==> config.mk <==
export PLATFORM = asap7
export DESIGN_NAME = seg7_time_scanner
export DESIGN_NICKNAME = d
export VERILOG_FILES = /design/src/rtl/seg7_pkg.sv /design/src/rtl/seg7_time_scanner_bcd.sv /design/src/rtl/seg7_time_scanner.sv
export SDC_FILE = /design/constraint.sdc
export NUM_CORES = 1
export LEC_CHECK = 0
export ABC_AREA = 1
export BUFFER_PORTS_ARGS = -buffer_cell BUFx4_ASAP7_75t_R
export CORE_ASPECT_RATIO = 1.75
export CORE_MARGIN = 2
export CORE_UTILIZATION = 55
export CORNER = BC
export DETAILED_ROUTE_END_ITERATION = 8
export GPL_TIMING_DRIVEN = 0
export PLACE_DENSITY_LB_ADDON = 0.1
export SETUP_SLACK_MARGIN = 5.0
export SLEW_MARGIN = 20
export SYNTH_ARGS = -nofsm -noshare
export SYNTH_HDL_FRONTEND = slang
export SYNTH_SLANG_ARGS = --single-unit
==> constraint.sdc <==
# times in ps, capacitances in fF
create_clock -name clk -period 740 [get_ports clk]
set_input_delay 0 -clock clk [delete_from_list [all_inputs] [get_ports clk]]
set_output_delay 0 -clock clk [all_outputs]
set_load 1 [all_outputs]
==> src/rtl/seg7_pkg.sv <==
// seg7_pkg: shared constants for the 6-digit time scanner.
// Segment codes are {g,f,e,d,c,b,a}, active-low.
package seg7_pkg;

  localparam logic [6:0] SEG_0     = 7'h40;
  localparam logic [6:0] SEG_1     = 7'h79;
  localparam logic [6:0] SEG_2     = 7'h24;
  localparam logic [6:0] SEG_3     = 7'h30;
  localparam logic [6:0] SEG_4     = 7'h19;
  localparam logic [6:0] SEG_5     = 7'h12;
  localparam logic [6:0] SEG_6     = 7'h02;
  localparam logic [6:0] SEG_7     = 7'h78;
  localparam logic [6:0] SEG_8     = 7'h00;
  localparam logic [6:0] SEG_9     = 7'h10;
  localparam logic [6:0] SEG_DASH  = 7'h3F;
  localparam logic [6:0] SEG_BLANK = 7'h7F;

  localparam logic [1:0] BLINK_NONE = 2'b00;
  localparam logic [1:0] BLINK_SEC  = 2'b01;
  localparam logic [1:0] BLINK_MIN  = 2'b10;
  localparam logic [1:0] BLINK_HOUR = 2'b11;

  localparam logic [2:0] DIG_SEC_ONES  = 3'd0;
  localparam logic [2:0] DIG_SEC_TENS  = 3'd1;
  localparam logic [2:0] DIG_MIN_ONES  = 3'd2;
  localparam logic [2:0] DIG_MIN_TENS  = 3'd3;
  localparam logic [2:0] DIG_HOUR_ONES = 3'd4;
  localparam logic [2:0] DIG_HOUR_TENS = 3'd5;

  function automatic logic [6:0] seg_encode(
    input logic [3:0] d
  );
    logic [6:0] s;
    unique case (d)
      4'd0:    s = SEG_0;
      4'd1:    s = SEG_1;
      4'd2:    s = SEG_2;
      4'd3:    s = SEG_3;
      4'd4:    s = SEG_4;
      4'd5:    s = SEG_5;
      4'd6:    s = SEG_6;
      4'd7:    s = SEG_7;
      4'd8:    s = SEG_8;
      4'd9:    s = SEG_9;
      default: s = SEG_BLANK;
    endcase
    return s;
  endfunction

endpackage

==> src/rtl/seg7_time_scanner_bcd.sv <==
// bin2bcd_2digit: binary 0..255 to two BCD digits.
// Ports: bin in; tens/ones out; overflow set when bin >= 100.
module bin2bcd_2digit (
  input  logic [7:0] bin,
  output logic [3:0] tens,
  output logic [3:0] ones,
  output logic       overflow
);

  always_comb begin
    overflow = (bin >= 8'd100);
    tens     = 4'(bin / 8'd10);
    ones     = 4'(bin % 8'd10);
  end

endmodule

==> src/rtl/seg7_time_scanner.sv <==
// seg7_time_scanner: 6-digit multiplexed common-anode time display.
// In: clk, reset, hour/min/sec, is_pm, hour_format, blink_sel. Out: seg_n, dp_n, an_n.
module seg7_time_scanner
  import seg7_pkg::*;
#(
  parameter int SCAN_DIV  = 1000,
  parameter int BLINK_DIV = 12_000_000
) (
  input  logic       clk,
  input  logic       reset,
  input  logic [7:0] display_hour,
  input  logic [7:0] display_min,
  input  logic [7:0] display_sec,
  input  logic       is_pm,
  input  logic       hour_format,
  input  logic [1:0] blink_sel,
  output logic [6:0] seg_n,
  output logic       dp_n,
  output logic [5:0] an_n
);

  localparam int SW = $clog2(SCAN_DIV);
  localparam int BW = $clog2(BLINK_DIV + 1);
  localparam logic [SW-1:0] SCAN_LAST  = SW'(SCAN_DIV - 1);
  localparam logic [BW-1:0] BLINK_LAST = BW'(BLINK_DIV - 1);

  logic [SW-1:0] scan_cnt;
  logic [2:0]    digit_idx;
  logic [BW-1:0] blink_cnt;
  logic          blink_phase;
  logic          primed;

  logic [7:0] snap_hour;
  logic [7:0] snap_min;
  logic [7:0] snap_sec;
  logic       snap_pm;
  logic       snap_fmt;

  logic scan_wrap;
  logic load;

  assign scan_wrap = (scan_cnt == SCAN_LAST);
  assign load = (scan_wrap && digit_idx == DIG_HOUR_TENS)
              || !primed;

  always_ff @(posedge clk or posedge reset) begin
    if (reset) begin
      scan_cnt  <= '0;
      digit_idx <= DIG_SEC_ONES;
    end else if (scan_wrap) begin
      scan_cnt  <= '0;
      digit_idx <= (digit_idx == DIG_HOUR_TENS)
                 ? DIG_SEC_ONES
                 : digit_idx + 3'd1;
    end else begin
      scan_cnt <= scan_cnt + SW'(1);
    end
  end

  always_ff @(posedge clk or posedge reset) begin
    if (reset) begin
      blink_cnt   <= '0;
      blink_phase <= 1'b0;
    end else if (blink_cnt == BLINK_LAST) begin
      blink_cnt   <= '0;
      blink_phase <= ~blink_phase;
    end else begin
      blink_cnt <= blink_cnt + BW'(1);
    end
  end

  // One coherent snapshot per frame keeps digits from tearing.
  always_ff @(posedge clk or posedge reset) begin
    if (reset) begin
      snap_hour <= '0;
      snap_min  <= '0;
      snap_sec  <= '0;
      snap_pm   <= 1'b0;
      snap_fmt  <= 1'b0;
      primed    <= 1'b0;
    end else if (load) begin
      snap_hour <= display_hour;
      snap_min  <= display_min;
      snap_sec  <= display_sec;
      snap_pm   <= is_pm;
      snap_fmt  <= hour_format;
      primed    <= 1'b1;
    end
  end

  logic [3:0] h_tens, h_ones;
  logic [3:0] m_tens, m_ones;
  logic [3:0] s_tens, s_ones;
  logic       h_ovf, m_ovf, s_ovf;

  bin2bcd_2digit u_hour (
    .bin      (snap_hour),
    .tens     (h_tens),
    .ones     (h_ones),
    .overflow (h_ovf)
  );

  bin2bcd_2digit u_min (
    .bin      (snap_min),
    .tens     (m_tens),
    .ones     (m_ones),
    .overflow (m_ovf)
  );

  bin2bcd_2digit u_sec (
    .bin      (snap_sec),
    .tens     (s_tens),
    .ones     (s_ones),
    .overflow (s_ovf)
  );

  logic [3:0] nib;
  logic       ovf;
  logic [1:0] field;
  logic       dp_on;
  logic       lead_blank;
  logic [6:0] seg_d;
  logic       dp_d;
  logic [5:0] an_d;

  always_comb begin
    nib        = 4'd0;
    ovf        = 1'b0;
    field      = BLINK_NONE;
    dp_on      = 1'b0;
    lead_blank = 1'b0;
    unique case (digit_idx)
      DIG_SEC_ONES: begin
        nib   = s_ones;
        ovf   = s_ovf;
        field = BLINK_SEC;
        dp_on = snap_fmt & snap_pm;
      end
      DIG_SEC_TENS: begin
        nib   = s_tens;
        ovf   = s_ovf;
        field = BLINK_SEC;
      end
      DIG_MIN_ONES: begin
        nib   = m_ones;
        ovf   = m_ovf;
        field = BLINK_MIN;
        dp_on = 1'b1;
      end
      DIG_MIN_TENS: begin
        nib   = m_tens;
        ovf   = m_ovf;
        field = BLINK_MIN;
      end
      DIG_HOUR_ONES: begin
        nib   = h_ones;
        ovf   = h_ovf;
        field = BLINK_HOUR;
        dp_on = 1'b1;
      end
      DIG_HOUR_TENS: begin
        nib        = h_tens;
        ovf        = h_ovf;
        field      = BLINK_HOUR;
        lead_blank = snap_fmt && (h_tens == 4'd0);
      end
      default: ;
    endcase

    seg_d = ovf ? SEG_DASH : seg_encode(nib);
    if (!ovf && lead_blank) seg_d = SEG_BLANK;
    dp_d = ~dp_on;

    if (blink_phase && blink_sel != BLINK_NONE
        && blink_sel == field) begin
      seg_d = SEG_BLANK;
      dp_d  = 1'b1;
    end

    an_d = ~(6'b000001 << digit_idx);

    // First cycle of each slot is dead time against ghosting.
    if (scan_cnt == '0) begin
      an_d  = 6'h3F;
      seg_d = SEG_BLANK;
      dp_d  = 1'b1;
    end
  end

  always_ff @(posedge clk or posedge reset) begin
    if (reset) begin
      seg_n <= SEG_BLANK;
      dp_n  <= 1'b1;
      an_n  <= 6'h3F;
    end else begin
      seg_n <= seg_d;
      dp_n  <= dp_d;
      an_n  <= an_d;
    end
  end

endmodule

Word-level counts from Yosys, hierarchy flattened
Memories as Yosys holds them, arrays and structs flattened.
Cells that the tools add are included.
{ "op_classes": {"bitwise_logic": 4, "eq_ne": 8, "magnitude_cmp": 3, "muxes": 15, "n_reduce_logical": 16, "n_div": 6, "add_sub_neg": 3, "n_shift": 1} }
{ "op_table": {"columns": ["cell", "count"], "rows": [
  ["$mux 7", 4],
  ["$add 24x1->24 const B", 1],
  ["$div 8x4->8 const B", 3],
  ["$eq 24x24->1 const B", 1],
  ["$ge 8x7->1 const B", 3],
  ["$mod 8x4->8 const B", 3],
  ["$mux 24", 1],
  ["$pmux 4 s6", 1],
  ["$add 10x1->10 const B", 1],
  ["$eq 10x10->1 const B", 1],
  ["$logic_not 10->1", 1],
  ["$mux 10", 1],
  ["$reduce_or 2->1", 4],
  ["$eq 3x2->1 const B", 2],
  ["$eq 3x3->1 const B", 2],
  ["$mux 6", 1],
  ["$not 6->6", 1],
  ["$pmux 2 s3", 1],
  ["$shl 1x3->6 const A", 1],
  ["$logic_and 1x1->1", 5],
  ["$logic_not 4->1", 1],
  ["$add 3x1->3 const B", 1],
  ["$eq 3x1->1 const B", 1],
  ["$logic_not 3->1", 1],
  ["10 further kinds", 14]
]} }
{ "totals": {"memories": 1, "in_bits": 30, "reg_bits": 79, "word_cells": 70, "output_inout_bits": 14, "romBits": 112} }
{ "memory_table": {"columns": ["name", "words", "word_bits", "rd", "rd_ports_with_merged_regs", "write_ports", "line_no", "text"], "rows": [
  ["(name not given)", 16, 7, 1, 0, 0, "seg7_pkg.sv:34", "unique case (d)"]
]} }

Longest topological paths before layout
Gate-level depths: netlist of the first run.
{ "depth": {"word_depth": 8, "ltp_mapped": 25, "mapped_depth_nobuf": 24} }

Modules after synthesis
Synthesis of the first run repeated with hierarchy kept, for this count alone.
{ "hier_totals": {"cells_unflattened": 664, "hier_area_um2": 85.249} }
{ "modules_own_cells": {"columns": ["mod", "area_each_um2", "cells_per_inst", "instances", "seq_area_each_um2"], "rows": [
  ["seg7_time_scanner", 63.846, 449, 1, 29.947],
  ["bin2bcd_2digit (u_hour ...)", 7.159, 72, 2, 0.000],
  ["bin2bcd_2digit (u_sec)", 7.086, 71, 1, 0.000]
]} }

Worst setup path after synthesis of the first run
No wires, ideal clock.
{ "synth_path": {"path_kind": "register to register", "from": "reg digit_idx[2]", "to": "reg seg_n[3]", "setup_time_ps": 15.5, "required_ps": 724.5, "stages_incl_launch_ff": 23, "path_buffers": 1, "period_less_slack_ps": 425.8, "setup_slack_ps": 314.2, "arrival_time_ps": 410.3, "path_cell_list": "DFFASRHQNx1 BUFx12f INVx8 NOR2x2 OAI21x1 NAND2x2 NAND2x2 NAND2x1 OAI21x1 XOR2x2 AOI21x1 AOI211x1 OAI21x1 AOI21x1 OAI21x1 NAND2x2 AOI21x1 OAI21x1 OAI21x1 NAND2x1 NOR2x1 NAND2x1 NAND3x1"} }
{ "synth_between": {"elab_chain_len": 8, "elab_cells_between_ends": 22, "classes_between": "6 x eq/ne; 8 x mux; 7 x reduce/logical; 1 x memory"} }
{ "synth_lines": {"columns": ["element", "line_no", "text"], "rows": [
  ["start: declaration", "seg7_time_scanner.sv:28", "logic [2:0] digit_idx;"],
  ["start signal: assignment", "seg7_time_scanner.sv:52", "digit_idx <= (digit_idx == DIG_HOUR_TENS)"],
  ["parallel branches: the longest is 6 deep, another holds $mem_v2 16x7", null, null],
  ["$mux 7 *", "seg7_time_scanner.sv:174", "if (blink_phase && blink_sel != BLINK_NONE"],
  ["$mux 7 *", "seg7_time_scanner.sv:183", "if (scan_cnt == '0) begin"],
  ["net seg_d[3]", "seg7_time_scanner.sv:122", "logic [6:0] seg_d;"],
  ["end signal: assignment", "seg7_time_scanner.sv:196", "seg_n <= seg_d;"],
  ["end: declaration", "seg7_time_scanner.sv:17", "output logic [6:0] seg_n,"]
]} }
Mark *: on every way through the listed nets, which the timed path passes.
A chain may end at the register's enable or synchronous reset.

Worst setup path in the final report of the first run
Same ends and word-level chain as after synthesis.

==> results of run 1 <==
[power by group]
part	total [W]	leakage [nW]	switching (W)	internal [W]
Sequential	0.000135	8.84	0.00000828	0.000127
Clock	0.0000948	1.09	0.0000603	0.0000345
Combinational	0.000196	42.0	0.000111	0.0000845
[layout by cell type (no fill, tap or decap), drive strengths merged, types with 20 or more instances in the layout]
| cell type | Yosys | final |
|---|---|---|
| XOR2 | 25 | 25 |
| OA21 | 20 | 20 |
| AOI21 | 32 | 32 |
| TIEHI | 1 | 80 |
| BUF | 12 | 148 |
| INV | 116 | 122 |
| NAND2 | 67 | 67 |
| AND3 | 26 | 26 |
| NOR2 | 84 | 84 |
| DFFASRHQN | 79 | 79 |
| OAI21 | 30 | 30 |
| AO21 | 52 | 52 |
[critical path, stage by stage (launching register included)]
cell	delay, ps
DFFASRHQNx1	50
BUFx12f	20
INVx8	8
NOR2x2	18
OAI21x1	42
NAND2x2	13
NAND2x2	17
NAND2x1	10
OAI21x1	19
AOI211x1	27
OAI21x1	29
NAND2x1	16
AOI21x1	15
OAI21x1	16
NAND2x1	16
AOI21x1	12
NOR2x1	15
AOI211x1	22
OAI21x1	30
NAND2x1	17
NOR2x1	16
NAND2x1	10
NAND3x1	14
[timing repair]
item                                    in CTS  in global routing
hold endpoints to repair                    48                  0
hold buffers                                82                  0
endpoints found under the setup margin       0                  0
[layout make-up]
| type | instances | area, sq um |
|---|---|---|
| plain buffers | 12 | 1.152 |
| well taps | 114 | 3.324 |
| fillers | 707 | 40.07 |
| repair buffers | 127 | 11.01 |
| inverters | 116 | 5.322 |
| tie cells | 80 | 3.499 |
| clock inverters | 6 | 0.5395 |
| flip-flops and latches | 79 | 29.95 |
| clock buffers | 9 | 0.9185 |
| multi-input cells | 404 | 42.18 |
[per-stage QoR]
stage	utilization	area (sq um)	setup WS [ps]	total power, W
after CTS	0.7096	97.89	268.2	0.0004274
after floorplan	-	82.09	314.2	0.0002926
final	0.7096	97.89	266.0	0.0004259
after global routing	0.7096	97.89	246.2	0.0004417
after detailed placement	0.6557	90.45	272.4	0.0003226
after global placement	0.6509	89.80	283.5	0.0003187
[worst max path at each step]
stage	from	end
6_report	digit_idx[2]	seg_n[3]
5_1_grt	digit_idx[2]	seg_n[6]
4_1_cts	digit_idx[2]	seg_n[3]
3_5_place_dp	digit_idx[2]	seg_n[3]
3_3_place_gp	digit_idx[2]	seg_n[3]
2_1_floorplan	digit_idx[2]	seg_n[3]
[per-layer routing]
metal,vias up,routed length [microns],track usage
M7,-,0,0
M6,0,0,0
M5,0,42,0.01922
M4,35,88,0.01719
M3,203,960,0.1927
M2,3030,461,0.1291
M1,2304,-,-
[registers in the layout, summed over array words and instances (netlist names)]
register,flops
digit_idx,3
dp_n,1
snap_pm,1
scan_cnt,10
snap_fmt,1
snap_hour,8
blink_cnt,24
blink_phase,1
snap_sec,8
snap_min,8
seg_n,7
an_n,6
primed,1
[cells by family (layout without fill, tap and decap cells)]
family                 Yosys count  in the layout  synth area share
AND/OR/NAND/NOR                228            228            0.2776
XOR/XNOR                        26             26           0.05303
other                            1             80         0.0005563
AO/OA/AOI/OAI                  150            150            0.2058
flip-flops                      79             79            0.3809
buffers and inverters          128            270           0.08214
==> results.cfg, run 1 <==
[placed_design]
io_buffers = 43
place_inst = 850
dp_hpwl_microns = 1240
routabilityCongestion = 0.5398

[floorplan]
dieHeight_microns = 19.82
start_util = 0.5700
coreArea_sq_um = 138.0
die-area_sq_um = 258.4
io_pins = 44
fp-row-count = 57
die_w_microns = 13.04

[detailed_routing]
wl_per_cell_microns = 1.640
drc = 0
drtPass1Iterations = 3
drt_iter0_drc = 93
vias = 5572
vias_per_cell = 5.884
antenna_left = 0
wirelength_microns = 1553

[synth]
netlist_area_sq_um = 78.63
synth_common_cells = 109 x INVx1, 81 x NOR2x1, 79 x DFFASRHQNx1
yosysMostFrequentCell = INVx1
synth_flop_cell = DFFASRHQNx1
avgSynthCellArea_sq_um = 0.1285
synthCells = 612
synthTopCellsByArea = DFFASRHQNx1 38%, NOR2x1 9.0%, NAND2x1 6.7%
yosysTopAreaCell = DFFASRHQNx1
ys_ff_latch = 79
yosys.area.top_type_share = 0.3809
async_flop_share = 1.000
yosysSeqAreaShare = 0.3809
ys.warnings.count = 1
ys_types = 36

[clock_tree]
cts_root_buf = BUFx4
path_clk_slew_ps = 21
cts_resized = 0
clock-sinks = 79
cts_buffers = 9
cts_buffer_depth = 2
htreeDepth = 3
post-cts-setup-buffers = 0
cts_tree = done
insertion_delay_ps = 49

[run_status]
outcome = complete, no violations

[global_routing]
track_usage = 0.07544
grt_overflow_total = 0
grt_pass1_vias = 5606
grt_pass1_wl_microns = 2534
grt_max_degree = 31

[sta]
fmax_mhz = 2110
maxSlewHeadroom = 0.7492
finalCriticalPeriod_ps = 474.0
tns_ps = 0
fin_skew_ps = 4.346
timing.hold.ws_ps = 2.733
finalSetupViolCount = 0
hold_viol_final = 0
period_share = 0.6405
rsz0062_at_grt = false
slew_violations = 0
tightest_slew_ps = 80.27

[critical_path]
cp_data_arrival_time_ps = 509
worstSetupPathType = reg -> reg
rr_endpoint = seg_n[3]
reg2reg_depth = 22
critPathLaunchType = flip-flop
cp.required_ps = 775
critPathMaxFanout = 9
r2r_start = digit_idx[2]
r2r_slack_ps = 266
endpoint_kind = flip-flop

[hold_path]
hold_depth = 5
hp-start = hour_format
min_path_type = in -> reg
hold_path_end = snap_fmt

[job]
maxCapViolations = 0

[cells_and_area]
layout-drive-gt1-share = 0.2989
fin_cells = 947
nets = 859
area_growth_pct = 24.49
antennaDiodeCount = 0

[pwr]
p_per_area_mw_per_mm2 = 4351
ir_worst_vdd_uv = 1397
p_leak_nw = 51.97
No activity file was read; power rests on OpenSTA's default activity.
==> run 2: changes to the inputs <==
--- a/config.mk
+++ b/config.mk
@@ -5,7 +5,7 @@
 export SDC_FILE = /design/constraint.sdc
 export NUM_CORES = 1
 export LEC_CHECK = 0
-export ABC_AREA = 1
+export ABC_AREA = 0
 export BUFFER_PORTS_ARGS = -buffer_cell BUFx4_ASAP7_75t_R
 export CORE_ASPECT_RATIO = 1.75
 export CORE_MARGIN = 2
==> constraint.sdc (replaced) <==
# times in ps, capacitances in fF
create_clock -name clk -period 490 [get_ports clk]
set_input_delay 0 -clock clk [delete_from_list [all_inputs] [get_ports clk]]
set_output_delay 0 -clock clk [all_outputs]
set_load 1 [all_outputs]
==> results.cfg, run 2 <==
[detailed_routing]
drc = 0
antenna_left = 0
drt_iter0_drc = 217
wl_m2_microns = 538
vias_per_cell = 6.837
wl_per_cell_microns = 1.917
drtPass1Iterations = 4
wirelength_microns = 1785
dr_wl_m3_microns = 1033
wl_m4_microns = 120
vias = 6365

[run_status]
outcome = complete, no violations

[pwr]
p_seq_frac = 0.345
switching_share = 0.3678
p_per_area_mw_per_mm2 = 5823
ir_worst_vdd_uv = 2380
p_int_w = 0.0003658
combPwrFrac = 0.371
p_sw_w = 0.0002129
clockPowerShare = 0.284
p_leak_nw = 53.58
p_total_w = 0.0005788

[floorplan]
start_util = 0.5621
die_w_microns = 13.08
io_pins = 44
fp-row-count = 58
coreArea_sq_um = 141.2
die-area_sq_um = 260.2
dieHeight_microns = 19.89

[job]
maxCapViolations = 0

[placed_design]
dp_hpwl_microns = 1379
routabilityCongestion = 0.6596
place_inst = 833
io_buffers = 43

[critical_path]
endpoint_kind = flip-flop
cp.required_ps = 527
worstSetupPathType = reg -> reg
critPathMaxFanout = 7
cp_data_arrival_time_ps = 449
critPathLaunchType = flip-flop

[cells_and_area]
antennaDiodeCount = 0
top_register = blink_cnt
reg.largest.list = blink_cnt (24), scan_cnt (10)
area_growth_pct = 25.24
fillers = 765
largest_reg_flops = 24
fin_util = 0.7039
final_common_cell = BUFx2
layout-drive-gt1-share = 0.3583
layout_common_cells = 111 x BUFx2, 80 x TIEHIx1, 79 x DFFASRHQNx1, 59 x AO21x1, 52 x BUFx4
fin_cells = 931
nets = 840

[clock_tree]
cts_buffer_depth = 2
cts_buffers = 9
path_clk_slew_ps = 20
cts_root_buf = BUFx4
cts_tree = done
insertion_delay_ps = 49
htreeDepth = 3
post-cts-setup-buffers = 0
clock-sinks = 79

[global_routing]
use_m4 = 0.01792
track_usage = 0.08419
grt_pass1_vias = 6193
grt-busiest-layer = M3
grtUsagem2 = 0.1489
grt_overflow_total = 0
grt_pass1_wl_microns = 2886
grt_max_degree = 29
m3_usage = 0.2047

[synth]
synth_flop_cell = DFFASRHQNx1
netlist_area_sq_um = 79.37
synthTopCellsByArea = DFFASRHQNx1 38%, AO21x1 6.5%, NAND2x1 5.0%
yosysTopAreaCell = DFFASRHQNx1
yosys.area.top_type_share = 0.3773
synth_common_cells = 79 x DFFASRHQNx1, 59 x AO21x1, 46 x INVx1
yosysSeqAreaShare = 0.3773
ys.warnings.count = 1
ys_ff_latch = 79
ys_types = 39
synthCells = 593
async_flop_share = 1.000
avgSynthCellArea_sq_um = 0.1339
yosysMostFrequentCell = DFFASRHQNx1

[sta]
slew_violations = 0
tns_ps = 0
tightest_slew_ps = 55.72
fin_skew_ps = 4.077
maxSlewHeadroom = 0.8259
finalCriticalPeriod_ps = 411.6
timing.hold.ws_ps = 1.658
period_share = 0.8399
rsz0062_at_grt = false
finalSetupViolCount = 0
fmax_mhz = 2430
hold_viol_final = 0

[hold_path]
min_path_type = in -> async
==> run 2: stage by stage <==
stage / setup slack (ps) / cell area, sq um
after floorplan: 100.4 / 82.83
after global placement: 86.04 / 90.60
after detailed placement: 83.15 / 91.26
after CTS: 79.58 / 99.41
after global routing: 72.37 / 99.41
final: 78.44 / 99.41
==> run 2: power groups by stage <==
stage	sequential, W	clock [W]	combinational, W
floorplan	0.000204	0	0.000158
global placement	0.000206	0	0.000191
detailed placement	0.000205	0	0.000196
CTS	0.000200	0.000167	0.000213
global route	0.000201	0.000172	0.000223
finish	0.000200	0.000164	0.000215
==> run 2: layout make-up <==
cell class                 instances  area (sq um)  area share
buffer                            31         2.289     0.02303
clock inverter                     6         1.021     0.01027
tie                               80         3.499     0.03520
multi-input combinational        436         45.08      0.4535
timing repair buffer             127         11.01      0.1107
sequential                        79         29.95      0.3013
clock buffer                      10         1.152     0.01159
tap                              116         3.383     0.03403
inverter                          46         2.027     0.02039
==> run 2: path summary, 6_finish.rpt <==
| kind | start | endpoint | slack, ps | cells after the start |
|---|---|---|---|---|
| worst max-delay path | blink_cnt[0] | blink_cnt[23] | 78 | 12 |
| worst min-delay path | reset | digit_idx[0] | 2 | 5 |
| worst max register to register | blink_cnt[0] | blink_cnt[23] | 78 | 12 |
| worst min register to register | blink_cnt[0] | blink_cnt[0] | 41 | 0 |
| max in group asynchronous | reset | seg_n[4] | 401 | 7 |
| min in group clk | display_hour[5] | snap_hour[5] | 3 | 5 |
==> run 2: what timing repair did <==
action,in CTS,in global routing
endpoints found under the hold margin,54,0
hold buffers,82,0
endpoints found under the setup margin,0,0
resized for setup,0,0
==> run 2: cell families (layout without fill, tap and decap cells) <==
family / count (synthesis) / after routing / synth area share
simple gates: 248 / 248 / 0.2853
compound gates: 161 / 161 / 0.2296
buf+inv: 77 / 220 / 0.05419
other cells: 1 / 80 / 0.0005511
flops: 79 / 79 / 0.3773
xor+xnor: 23 / 23 / 0.04647
fa+ha+maj: 4 / 4 / 0.006613
==> run 2: worst max-delay path, cell delays in order (launching register included) <==
cell and delay [ps]:
DFFASRHQNx1 57, OR5x1 42, OR3x2 31, OR2x2 23
OR3x1 29, OR3x2 32, OR3x1 31, OR3x2 35
OR3x1 28, OR2x2 24, OR3x1 25, XOR2x2 27
AND2x4 13
==> run 2: metal layers <==
layer  part of all wire  vias to the layer above
M1                    -                     2463
M2                 0.30                     3469
M3                 0.58                      361
M4                0.067                       64
M5                0.044                        4
M6                    0                        4
M7               0.0067                        -
